[config.mk]
export PLATFORM = ihp-sg13g2
export DESIGN_NAME = seg_scan_display_flat
export DESIGN_NICKNAME = d
export VERILOG_FILES = /design/src/rtl/seg_display_pkg.sv /design/src/rtl/seg_scan_display_if.sv /design/src/rtl/seg_hex_decoder.sv /design/src/rtl/seg_scan_display.sv /design/src/flat_wrapper.sv
export SDC_FILE = /design/constraint.sdc
export NUM_CORES = 1
export LEC_CHECK = 0
export ABC_CLOCK_PERIOD_IN_PS = 1600
export BUFFER_PORTS_ARGS = -buffer_cell sg13g2_buf_2
export CAP_MARGIN = 40
export CORE_ASPECT_RATIO = 1.75
export CORE_UTILIZATION = 57
export CTS_CLUSTER_DIAMETER = 50
export DETAILED_ROUTE_END_ITERATION = 7
export GPL_ROUTABILITY_DRIVEN = 0
export PLACE_DENSITY_LB_ADDON = 0.2
export SYNTH_ARGS = -nofsm -noshare
export SYNTH_HDL_FRONTEND = slang
export SYNTH_HIERARCHICAL = 1
export SYNTH_SLANG_ARGS = --single-unit
[constraint.sdc]
create_clock -name clk -period 1.6 [get_ports clk]
set_input_delay 0.32 -clock clk [delete_from_list [all_inputs] [get_ports clk]]
set_output_delay 0.32 -clock clk [all_outputs]
set_load 0.02 [all_outputs]
[src/rtl/seg_display_pkg.sv]
// Shared constants and helpers for the seven-segment scan display slice:
// active-low hex segment table, blank pattern and counter width helper.
package seg_display_pkg;

  localparam logic [6:0] SEG_BLANK = 7'h7F;

  // Active-low abcdefg patterns, entry 0 is the rightmost (index 0) element.
  localparam logic [15:0][6:0] HEX_SEG = {
    7'h0E, 7'h06, 7'h21, 7'h46, 7'h03, 7'h08, 7'h10, 7'h00,
    7'h78, 7'h02, 7'h12, 7'h19, 7'h30, 7'h24, 7'h79, 7'h40
  };

  function automatic int unsigned width_of(input int unsigned n);
    return (n <= 2) ? 1 : $clog2(n);
  endfunction

endpackage

[src/rtl/seg_scan_display_if.sv]
// Page data in, segment/anode drive out, for seg_scan_display.
interface seg_scan_display_if
  import seg_display_pkg::*;
#(
  parameter int unsigned N_DIGITS = 4,
  parameter int unsigned N_PAGES  = 2
);
  localparam int unsigned PW = width_of(N_PAGES);

  logic [N_PAGES*N_DIGITS*4-1:0] digits_in;
  logic [N_PAGES*N_DIGITS-1:0]   dp_in;
  logic                          page_hold;
  logic [6:0]                    seg;
  logic                          dp;
  logic [N_DIGITS-1:0]           an;
  logic [PW-1:0]                 page_idx;

  modport master (output digits_in, dp_in, page_hold, input seg, dp, an, page_idx);
  modport slave  (input digits_in, dp_in, page_hold, output seg, dp, an, page_idx);
endinterface

[src/rtl/seg_hex_decoder.sv]
// 4-bit hex to active-low seven-segment lookup.
module seg_hex_decoder
  import seg_display_pkg::*;
(
  input  logic [3:0] hex_i,
  output logic [6:0] seg_o
);
  always_comb begin
    seg_o = HEX_SEG[hex_i];
  end
endmodule

[src/rtl/seg_scan_display.sv]
// Multi-digit, multi-page seven-segment scan controller on a single clock.
// Optional LEADING_ZERO_BLANK_EN blanks zero digits above the most significant nonzero one.
module seg_scan_display
  import seg_display_pkg::*;
#(
  parameter int unsigned N_DIGITS     = 4,
  parameter int unsigned N_PAGES      = 2,
  parameter int unsigned REFRESH_DIV  = 100000,
  parameter int unsigned GUARD_CYCLES = 1,
  parameter int unsigned PAGE_FRAMES  = 250
)(
  input logic              clk,
  input logic              reset,
  seg_scan_display_if.slave bus
);
  localparam int unsigned DW = width_of(REFRESH_DIV);
  localparam int unsigned SW = width_of(N_DIGITS);
  localparam int unsigned FW = width_of(PAGE_FRAMES);
  localparam int unsigned PW = width_of(N_PAGES);
  localparam int unsigned PAGE_BITS = N_DIGITS * 4;

  logic [DW-1:0]        div_q;
  logic [SW-1:0]        scan_q;
  logic [FW-1:0]        frame_q;
  logic [PW-1:0]        page_q;
  logic [PAGE_BITS-1:0] snap_q;
  logic [N_DIGITS-1:0]  snap_dp_q;
  logic [6:0]           seg_q, seg_d;
  logic                 dp_q, dp_d;
  logic [N_DIGITS-1:0]  an_q, an_d;

  logic       slot_end, frame_start, frame_end;
  logic [3:0] digit_sel;
  logic [6:0] digit_seg;
  logic       digit_blank;

  assign slot_end    = (div_q == DW'(REFRESH_DIV - 1));
  assign frame_start = (div_q == '0) && (scan_q == '0);
  assign frame_end   = slot_end && (scan_q == SW'(N_DIGITS - 1));
  assign digit_sel   = snap_q[4*int'(scan_q) +: 4];

  seg_hex_decoder u_dec (
    .hex_i (digit_sel),
    .seg_o (digit_seg)
  );

`ifdef LEADING_ZERO_BLANK_EN
  logic [N_DIGITS-1:0] upper_zero;
  always_comb begin
    logic acc;
    acc        = 1'b1;
    upper_zero = '0;
    for (int unsigned i = 0; i < N_DIGITS; i++) begin
      acc = acc & (snap_q[4*(N_DIGITS-1-i) +: 4] == 4'h0);
      upper_zero[N_DIGITS-1-i] = acc;
    end
  end
  assign digit_blank = upper_zero[scan_q] && (scan_q != '0);
`else
  assign digit_blank = 1'b0;
`endif

  always_comb begin
    seg_d = SEG_BLANK;
    dp_d  = 1'b1;
    an_d  = '1;
    if (div_q >= DW'(GUARD_CYCLES)) begin
      an_d  = ~(N_DIGITS'(1) << scan_q);
      seg_d = digit_blank ? SEG_BLANK : digit_seg;
      dp_d  = ~snap_dp_q[scan_q];
    end
  end

  always_ff @(posedge clk) begin
    if (reset) begin
      div_q     <= '0;
      scan_q    <= '0;
      frame_q   <= '0;
      page_q    <= '0;
      snap_q    <= '0;
      snap_dp_q <= '0;
      seg_q     <= SEG_BLANK;
      dp_q      <= 1'b1;
      an_q      <= '1;
    end else begin
      div_q <= slot_end ? '0 : div_q + 1'b1;
      if (slot_end)
        scan_q <= (scan_q == SW'(N_DIGITS - 1)) ? '0 : scan_q + 1'b1;
      // Page data is sampled only here, so a frame never mixes old and new input.
      if (frame_start) begin
        snap_q    <= bus.digits_in[PAGE_BITS*int'(page_q) +: PAGE_BITS];
        snap_dp_q <= bus.dp_in[N_DIGITS*int'(page_q) +: N_DIGITS];
      end
      if ((N_PAGES > 1) && frame_end && !bus.page_hold) begin
        if (frame_q == FW'(PAGE_FRAMES - 1)) begin
          frame_q <= '0;
          page_q  <= (page_q == PW'(N_PAGES - 1)) ? '0 : page_q + 1'b1;
        end else begin
          frame_q <= frame_q + 1'b1;
        end
      end
      seg_q <= seg_d;
      dp_q  <= dp_d;
      an_q  <= an_d;
    end
  end

  assign bus.seg      = seg_q;
  assign bus.dp       = dp_q;
  assign bus.an       = an_q;
  assign bus.page_idx = page_q;
endmodule
[src/flat_wrapper.sv]
// flat-port wrapper written by rule: the top's interface ports become plain ports
module seg_scan_display_flat import seg_display_pkg::*;
#(
  parameter int unsigned N_DIGITS     = 4,
  parameter int unsigned N_PAGES      = 2,
  parameter int unsigned REFRESH_DIV  = 100000,
  parameter int unsigned GUARD_CYCLES = 1,
  parameter int unsigned PAGE_FRAMES  = 250
)
  (clk, reset, bus_digits_in, bus_dp_in, bus_page_hold, bus_seg, bus_dp, bus_an, bus_page_idx);
  seg_scan_display_if #(.N_DIGITS(N_DIGITS), .N_PAGES(N_PAGES)) bus_i ();
  input logic clk;
  input logic reset;
  input wire logic [$bits(bus_i.digits_in)-1:0] bus_digits_in;
  input wire logic [$bits(bus_i.dp_in)-1:0] bus_dp_in;
  input wire logic [$bits(bus_i.page_hold)-1:0] bus_page_hold;
  output wire logic [$bits(bus_i.seg)-1:0] bus_seg;
  output wire logic [$bits(bus_i.dp)-1:0] bus_dp;
  output wire logic [$bits(bus_i.an)-1:0] bus_an;
  output wire logic [$bits(bus_i.page_idx)-1:0] bus_page_idx;
  assign bus_i.digits_in = bus_digits_in;
  assign bus_i.dp_in = bus_dp_in;
  assign bus_i.page_hold = bus_page_hold;
  assign bus_seg = bus_i.seg;
  assign bus_dp = bus_i.dp;
  assign bus_an = bus_i.an;
  assign bus_page_idx = bus_i.page_idx;
  seg_scan_display #(.N_DIGITS(N_DIGITS), .N_PAGES(N_PAGES), .REFRESH_DIV(REFRESH_DIV), .GUARD_CYCLES(GUARD_CYCLES), .PAGE_FRAMES(PAGE_FRAMES)) u_core (.clk(clk), .reset(reset), .bus(bus_i));
endmodule
==> results.toml, run 1 <==
[setup_path]
crit_fanout = 8
r2r_end = "u_core/snap_q[14]"
worstSetupStartpointType = "flip-flop"
critical-path-top-delay-family = "simple AND/OR/NAND/NOR gates"
r2r_start = "u_core/div_q[0]"
rrSetupSlack_ns = 0.15
slowest_stage = "or4_1"
crit_type = "flip-flop to flip-flop"
slowest_delay_ns = 0.31
cp.arrival_ns = 1.66
worstPathRequired_ns = 1.81
r2r_cells = 6
crit_chain = "nor4_1 > nand3_1 > or4_1 > buf_1 > nor2_1 > nor3_1"
endpoint_kind = "flip-flop"
cp-startpoint = "u_core/div_q[0]"
worst-path-buf-inv = 1

[timing]
maxSlewViolCount = 0
max_slew.worst_pin.slew_ns = 0.372
drv_fanout = 1
finalCritPeriodShare_pct = 90.8
relSlewSlack_pct = 85.1
fmax_mhz = 688
skew_ns = 0.00591
final-hold-violation-count = 0
setup_violations = 0
rsz0062_at_grt = "false"
period_minus_slack_ns = 1.45
fin_tns_setup_ns = 0

[yosys]
synthCells = 327
yosys-top-cells-area = "dfrbpq_1 51%, nor2_1 8.7%, mux2_1 6.3%"
ys_types = 31
yosysMostFrequentCell = "nor2_1"
ys_ff_latch = 60
ys.flop_type = "dfrbpq_1"
ys_seq_area_share_pct = 51.1
yosys_warnings = 5
synth_common_cells = "69 x nor2_1, 60 x dfrbpq_1, 25 x nor3_1"
syn_avg_cell_area_um2 = 17.6
netlist.area_leader.share_pct = 51.1
synth_area_leader_cell = "dfrbpq_1"
synth_area_mm2 = 0.00575

[floorplanning]
fp.dieW_um = 111
taps = 0
fp-row-count = 34
boundaryPins = 56
start_util_pct = 59.4
die_area_mm2 = 0.0186
die_y_um = 168
fp.coreArea_mm2 = 0.00969

[final_layout]
num_antenna_cells = 0
finalNetCount = 511
fillers = 459
finalNonFillerCells = 470
design_area_mm2 = 0.00711
final_layout_size_suffix_gt1_share_pct = 16.2
synthToLayoutAreaGrowth_pct = 23.7

[route]
final_antenna_net_count = 0
drt_first_pass_iters = 4
drt-vias-per-instance = 5.33
wirelength_mm = 9.79
drc = 0
wire_per_inst_um = 20.8
drt_iter0_drc = 160
vias = 2506

[min_path]
hold_start = "reset"
hp-class = "input pin to flip-flop"
holdPathEnd = "u_core/frame_q[0]"
worst_hold_path.num_cells = 2

[grt]
grt_use_total_pct = 7.80
grt_antenna_before_repair = 0
grt_max_degree = 17
grt_pass1_wl_mm = 15.9
grt_pass1_vias = 2448
globalRouteOverflowTotal = 0

[placed_design]
place_hpwl_mm = 7.80
placedInstanceArea_mm2 = 0.00670
portBuffers = 55
dp.cells = 449

[clocking]
clock_latency_ns = 0.33
cts_inserted_buffers = 17
cts_resized = 0
postCtsSetupRepairBufs = 0
clkSinkCount = 60
root_buffer = "buf_4"
clkSlewWorstSetupHoldPaths_ns = 0.03
htree_levels = 4
clock_path_buffers = 2
hold_buffers = 0
cts_tree = "done"

[run_status]
status = "complete, but fails checks"
violations = "max-fanout violations"

[power_and_ir_drop]
leakagePower_uw = 0.196
ir_drop_mv = 2.50
power.total_uw = 3670
p_per_area_mw_per_mm2 = 516

[run]
cap_violations = 0
## how the worst max path moves through the flow
| stage | cells after the start | slack [ns] | end |
|---|---|---|---|
| finish | 6 | 0.15 | u_core/snap_q[14] |
| global route | 7 | 0.01 | u_core/snap_q[6] |
| CTS | 6 | 0.14 | u_core/snap_q[14] |
| detailed placement | 6 | 0.15 | u_core/snap_q[14] |
| global placement | 6 | 0.19 | u_core/snap_q[14] |
| floorplan | 5 | 0.28 | u_core/bus.seg[3] |
## worst register-to-register path, delay by kind of cell, from the launching register on
family        cells  stage delay (ns)
simple gates      5             0.91
flops             1             0.23
buf+inv           1             0.19
## logic make-up after synthesis
logic type / count (synthesis) / share of synthesized area [%]
XOR/XNOR: 19 / 4.80
AO/OA/AOI/OAI: 26 / 4.26
flip-flops: 60 / 51.1
multiplexers: 26 / 10.3
other: 1 / 0.126
buffers and inverters: 24 / 3.66
AND/OR/NAND/NOR: 171 / 25.7
## final cells by class
class	count	area [um^2]	share of cell area (%)
timing repair buffer	82	706	9.92
multi-input combinational	242	2590	36.4
clock buffer	17	392	5.51
tie	60	435	6.12
clock inverter	4	21.8	0.306
sequential	60	2940	41.3
inverter	5	27.2	0.383
## per-stage QoR
stage	setup slack [ns]	utilization (%)	hold slack, ns
floorplan	0.277	-	0.273
CTS	0.145	73.5	0.162
global route	0.0131	73.5	0.147
global placement	0.186	69.2	0.294
detailed placement	0.154	69.2	0.293
finish	0.147	73.5	0.164
## per-layer routing
| layer | global-route usage, % | wire length [um] |
|---|---|---|
| Metal2 | 24.3 | 6420 |
| Metal3 | 8.89 | 3060 |
| Metal4 | 0 | 307 |
| Metal5 | 0 | 0 |
## flip-flops by register name, indices dropped and copies added (netlist names)
signal               cells
u_core/frame_q           8
u_core/snap_q           16
u_core/scan_q            2
u_core/bus.an            4
u_core/bus.seg           7
u_core/bus.dp            1
u_core/snap_dp_q         4
u_core/div_q            17
u_core/bus.page_idx      1
## layout by cell type, fill, tap and decap left out
cell type	count
buf_4	2
buf_8	16
nor2b_2	1
buf_1	24
xnor2_1	10
nand2_1	17
tiehi	60
nand3b_1	5
buf_2	57
or3_1	3
o21ai_1	11
a22oi_1	2
mux2_1	20
nor3_1	25
dfrbpq_1	60
and3_1	1
a21oi_1	12
nand2b_1	13
and2_1	4
nand3_1	11
a221oi_1	1
nor4_1	7
and4_1	2
or2_1	2
or4_1	3
nand4_1	5
xor2_1	9
nor2b_1	3
mux4_1	6
inv_1	9
nor2_1	69
## where the power goes
group | switching, uW | internal [uW]
clock | 416 | 759
sequential | 33.8 | 2120
combinational | 182 | 159
(Power assumes the default switching activity.)
==> inputs of run 2 (changes only) <==
--- a/config.mk
+++ b/config.mk
@@ -5,11 +5,11 @@
 export SDC_FILE = /design/constraint.sdc
 export NUM_CORES = 1
 export LEC_CHECK = 0
-export ABC_CLOCK_PERIOD_IN_PS = 1600
+export ABC_CLOCK_PERIOD_IN_PS = 1700
 export BUFFER_PORTS_ARGS = -buffer_cell sg13g2_buf_2
 export CAP_MARGIN = 40
 export CORE_ASPECT_RATIO = 1.75
-export CORE_UTILIZATION = 57
+export CORE_UTILIZATION = 60
 export CTS_CLUSTER_DIAMETER = 50
 export DETAILED_ROUTE_END_ITERATION = 7
 export GPL_ROUTABILITY_DRIVEN = 0
==> constraint.sdc (replaced) <==
create_clock -name clk -period 1.7 [get_ports clk]
set_input_delay 0.34 -clock clk [delete_from_list [all_inputs] [get_ports clk]]
set_output_delay 0.34 -clock clk [all_outputs]
set_load 0.02 [all_outputs]
==> results.toml, run 2 (synthesized netlist as in run 1, its figures left out) <==
[run_status]
status = "complete, but fails checks"
violations = "max-fanout violations"

[setup_path]
timing.critical_path.mode_cell = "or4_1"
crit_fanout = 8
slowest_delay_ns = 0.30
critical-path-top-delay-family = "simple AND/OR/NAND/NOR gates"
slowest_stage = "or4_1"
cp.arrival_ns = 1.63
worst-path-buf-inv = 1
worstSetupStartpointType = "flip-flop"
worstPathRequired_ns = 1.90
crit_type = "flip-flop to flip-flop"
endpoint_kind = "flip-flop"
crit_chain = "nor4_1 > nand2_1 > or4_1 > buf_1 > or4_1 > o21ai_1"

[final_layout]
final_util_pct = 77.7
largest_reg_flops = 17
layout_commonest_cell = "nor2_1"
final_layout_size_suffix_gt1_share_pct = 16.0
finalNetCount = 511
finalNonFillerCells = 470
synthToLayoutAreaGrowth_pct = 23.9
design_area_mm2 = 0.00712
largest-register = "u_core/div_q"
layout_common_cells = "69 x nor2_1, 60 x dfrbpq_1, 60 x tiehi"
num_antenna_cells = 0
top_regs = "u_core/div_q x17, u_core/snap_q x16, u_core/frame_q x8"

[clocking]
cts_resized = 0
root_buffer = "buf_4"
clkSinkCount = 60
cts_inserted_buffers = 17
clkSlewWorstSetupHoldPaths_ns = 0.03
clock_latency_ns = 0.33
cts_tree = "done"
clock_path_buffers = 2
postCtsSetupRepairBufs = 0
hold_buffers = 0
htree_levels = 4

[route]
drt-vias-per-instance = 5.57
vias = 2619
wirelength_mm = 10.3
wire_per_inst_um = 21.9
drc = 0
drt_first_pass_iters = 4
final_antenna_net_count = 0
drt_iter0_drc = 212

[power_and_ir_drop]
ir_drop_mv = 6.16
p_per_area_mw_per_mm2 = 488
leakagePower_uw = 0.165

[grt]
grt_max_degree = 17
grt_pass1_wl_mm = 16.5
grt_use_total_pct = 8.45
globalRouteOverflowTotal = 0
grt_pass1_vias = 2504
grt_antenna_before_repair = 0

[timing]
period_minus_slack_ns = 1.43
relSlewSlack_pct = 86.2
fmax_mhz = 700
maxSlewViolCount = 0
fin_worst_hold_slack_ns = 0.201
rsz0062_at_grt = "false"
finalCritPeriodShare_pct = 84.1
max_slew.worst_pin.slew_ns = 0.345
fin_tns_setup_ns = 0
skew_ns = 0.00351
drv_fanout = 1
final-hold-violation-count = 0
setup_violations = 0

[floorplanning]
fp-row-count = 33
taps = 0
boundaryPins = 56
die_area_mm2 = 0.0179
fp.dieW_um = 109
die_y_um = 165
start_util_pct = 62.8
fp.coreArea_mm2 = 0.00916

[placed_design]
placedInstanceArea_mm2 = 0.00671
place_hpwl_mm = 8.29
dp.cells = 449
portBuffers = 55

[run]
cap_violations = 0

[min_path]
hp-class = "input pin to flip-flop"
-- run 2: cell types whose count changed in the layout (fill, tap and decap cells not counted) --
cell	previous run	this run
buf_1	24	25
buf_2	57	56
buf_4	2	1
buf_8	16	17
-- run 2: per-stage QoR --
| step | total power [uW] | setup slack, ns |
|---|---|---|
| after global routing | 3590 | 0.111 |
| after detailed placement | 2370 | 0.290 |
| after CTS | 3490 | 0.278 |
| after floorplan | 2270 | 0.377 |
| final | 3470 | 0.271 |
| after global placement | 2360 | 0.311 |
-- run 2: worst paths after layout --
check / from / endpoint / slack [ns] / cells after the start
worst max-delay path: u_core/div_q[11] / u_core/frame_q[6] / 0.27 / 6
worst min-delay path: reset / u_core/frame_q[3] / 0.20 / 2
worst max register to register: u_core/div_q[11] / u_core/frame_q[6] / 0.27 / 6
worst min register to register: u_core/frame_q[5] / u_core/frame_q[5] / 0.30 / 2
-- run 2: layout make-up --
cell class / count / area (um^2)
fill: 406 / 2040
multi-input combinational: 242 / 2590
timing repair buffer: 82 / 713
clock inverter: 4 / 21.8
inverter: 5 / 27.2
tie: 60 / 435
clock buffer: 17 / 392
sequential: 60 / 2940
-- run 2: where the power goes --
part / internal, uW / switching [uW] / total [uW]
sequential: 2000 / 32.0 / 2030
clock: 714 / 399 / 1110
combinational: 152 / 178 / 330
-- run 2: layer usage --
metal | global-route usage, % | share of wire (%) | routed length (um) | vias up
Metal3 | 8.96 | 31 | 3220 | 103
Metal2 | 27.5 | 63 | 6490 | 1112
Metal5 | 0 | 0 | 0 | -
Metal1 | - | - | - | 1404
Metal4 | 0.304 | 5.8 | 598 | 0
==> inputs of run 3 (changes only) <==
--- a/config.mk
+++ b/config.mk
@@ -5,11 +5,11 @@
 export SDC_FILE = /design/constraint.sdc
 export NUM_CORES = 1
 export LEC_CHECK = 0
-export ABC_CLOCK_PERIOD_IN_PS = 1700
+export ABC_CLOCK_PERIOD_IN_PS = 1400
 export BUFFER_PORTS_ARGS = -buffer_cell sg13g2_buf_2
 export CAP_MARGIN = 40
 export CORE_ASPECT_RATIO = 1.75
-export CORE_UTILIZATION = 60
+export CORE_UTILIZATION = 57
 export CTS_CLUSTER_DIAMETER = 50
 export DETAILED_ROUTE_END_ITERATION = 7
 export GPL_ROUTABILITY_DRIVEN = 0
==> constraint.sdc (replaced) <==
create_clock -name clk -period 1.4 [get_ports clk]
set_input_delay 0.28 -clock clk [delete_from_list [all_inputs] [get_ports clk]]
set_output_delay 0.28 -clock clk [all_outputs]
set_load 0.02 [all_outputs]
==> results.toml, run 3 (synthesized netlist as in run 1, its figures left out) <==
[grt]
grt_pass1_wl_mm = 16.9
globalRouteOverflowTotal = 0
grt_pass1_vias = 2512
grt_max_degree = 17
grt_antenna_before_repair = 0
grt_use_total_pct = 8.47

[final_layout]
fillers = 416
largest_reg_flops = 17
multiInputGateArea_mm2 = 0.00264
seq_area_mm2 = 0.00294
final_util_pct = 75.9
layout_common_cells = "68 x nor2_1, 64 x buf_2, 60 x tiehi"
layout_commonest_cell = "nor2_1"
finalNetCount = 531
num_antenna_cells = 0
largest-register = "u_core/div_q"
final_layout_size_suffix_gt1_share_pct = 19.0
synthToLayoutAreaGrowth_pct = 27.8
top_regs = "u_core/div_q x17, u_core/snap_q x16, u_core/frame_q x8"

[route]
drt-vias-per-instance = 5.46
final_antenna_net_count = 0
drt_first_pass_iters = 4
wl_metal4_um = 526
wire_per_inst_um = 21.9
wirelength_mm = 10.7
drt-metal2-wl_mm = 6.95
drc = 0
drt_iter0_drc = 168
vias = 2675
metal3WireLength_mm = 3.23

[setup_path]
r2r_end = "u_core/snap_q[7]"
endpoint_kind = "flip-flop"
rrSetupSlack_ns = 0.05
cp.arrival_ns = 1.55
crit_chain = "nor4_2 > nand3_1 > buf_1 > or4_1 > buf_4 > nor2_2 > nor3_2"
cp-startpoint = "u_core/div_q[3]"
r2r_cells = 7
worstPathRequired_ns = 1.59
crit_end = "u_core/snap_q[7]"
slowest_delay_ns = 0.27
r2r_start = "u_core/div_q[3]"
crit_type = "flip-flop to flip-flop"
slowest_stage = "or4_1"
worstSetupStartpointType = "flip-flop"
crit_fanout = 8

[timing]
relSlewSlack_pct = 86.2
max_slew.worst_pin.slew_ns = 0.346
period_minus_slack_ns = 1.35
finalWorstSetupSlack_ns = 0.0459
skew_ns = 0.00398
rsz0062_at_grt = "true"
fmax_mhz = 739
setup_violations = 0
finalCritPeriodShare_pct = 96.7
final-hold-violation-count = 0
maxSlewViolCount = 0
fin_worst_hold_slack_ns = 0.150
drv_fanout = 1

[floorplanning]
start_util_pct = 59.4
fp-row-count = 34
die_y_um = 168
fp.dieW_um = 111
die_area_mm2 = 0.0186
fp.coreArea_mm2 = 0.00969
boundaryPins = 56
taps = 0

[run]
cap_violations = 0

[placed_design]
place_hpwl_mm = 8.54
portBuffers = 55
post-place-ws_ns = 0.0227

[clocking]
root_buffer = "buf_4"
clock_path_buffers = 2
htree_levels = 4
cts_tree = "done"
clock_latency_ns = 0.32
clkSinkCount = 60
clkSlewWorstSetupHoldPaths_ns = 0.03
cts_inserted_buffers = 17

[power_and_ir_drop]
ir_drop_mv = 4.67
p_per_area_mw_per_mm2 = 576
leakagePower_uw = 0.192

[run_status]
status = "complete, but fails checks"
violations = "max-fanout violations"

[min_path]
hp-class = "input pin to flip-flop"
run 3: cell count changes in the layout (fill, tap and decap cells not counted), sizes merged:
cell  change
buf      +20
run 3: power breakdown:
part | switching, uW | internal, uW
Combinational | 228 | 208
Clock | 469 | 866
Sequential | 39.4 | 2430
Total | 737 | 3500
run 3: how the worst min path moves through the flow:
stage,from,to,slack [ns],depth (start not counted)
4_1_cts,reset,u_core/snap_dp_q[1],0.14,2
3_3_place_gp,u_core/frame_q[5],u_core/frame_q[5],0.28,2
2_1_floorplan,u_core/frame_q[5],u_core/frame_q[5],0.27,2
3_5_place_dp,u_core/frame_q[5],u_core/frame_q[5],0.30,2
5_1_grt,reset,u_core/snap_dp_q[1],0.14,2
6_report,reset,u_core/snap_dp_q[1],0.15,2
run 3: area by class of cell:
class,count,area share [%]
clock buffer,17,5.33
clock inverter,4,0.296
inverter,5,0.370
multi-input combinational,242,35.9
sequential,60,40.0
tie,60,5.92
timing repair buffer,102,12.2
run 3: stage by stage:
step	TNS, ns	cell area [um^2]	instances	power (uW)
after floorplan	0	6180	386	2750
after global placement	0	6820	462	2870
after detailed placement	0	6820	462	2890
after CTS	0	7250	483	4240
after global routing	-0.0639	7350	490	4410
final	0	7350	490	4240
run 3: what timing repair did:
| action | in CTS | in global routing |
|---|---|---|
| endpoints found under the setup margin | 1 | 24 |
| hold buffers | 0 | 0 |
| resized for setup | 1 | 11 |
| pin swaps | 1 | 4 |
| setup buffers | 0 | 7 |
run 3: metal layers:
layer	track usage (%)	share of wire, %
Metal2	26.6	65
Metal4	0.204	4.9
Metal3	9.32	30
Metal5	0	0.15
run 3: worst max-delay path, delay by kind of cell, from the launching register on:
kind          cells  cell delay [ns]
simple gates      5             0.78
flops             1             0.22
buf+inv           2             0.23
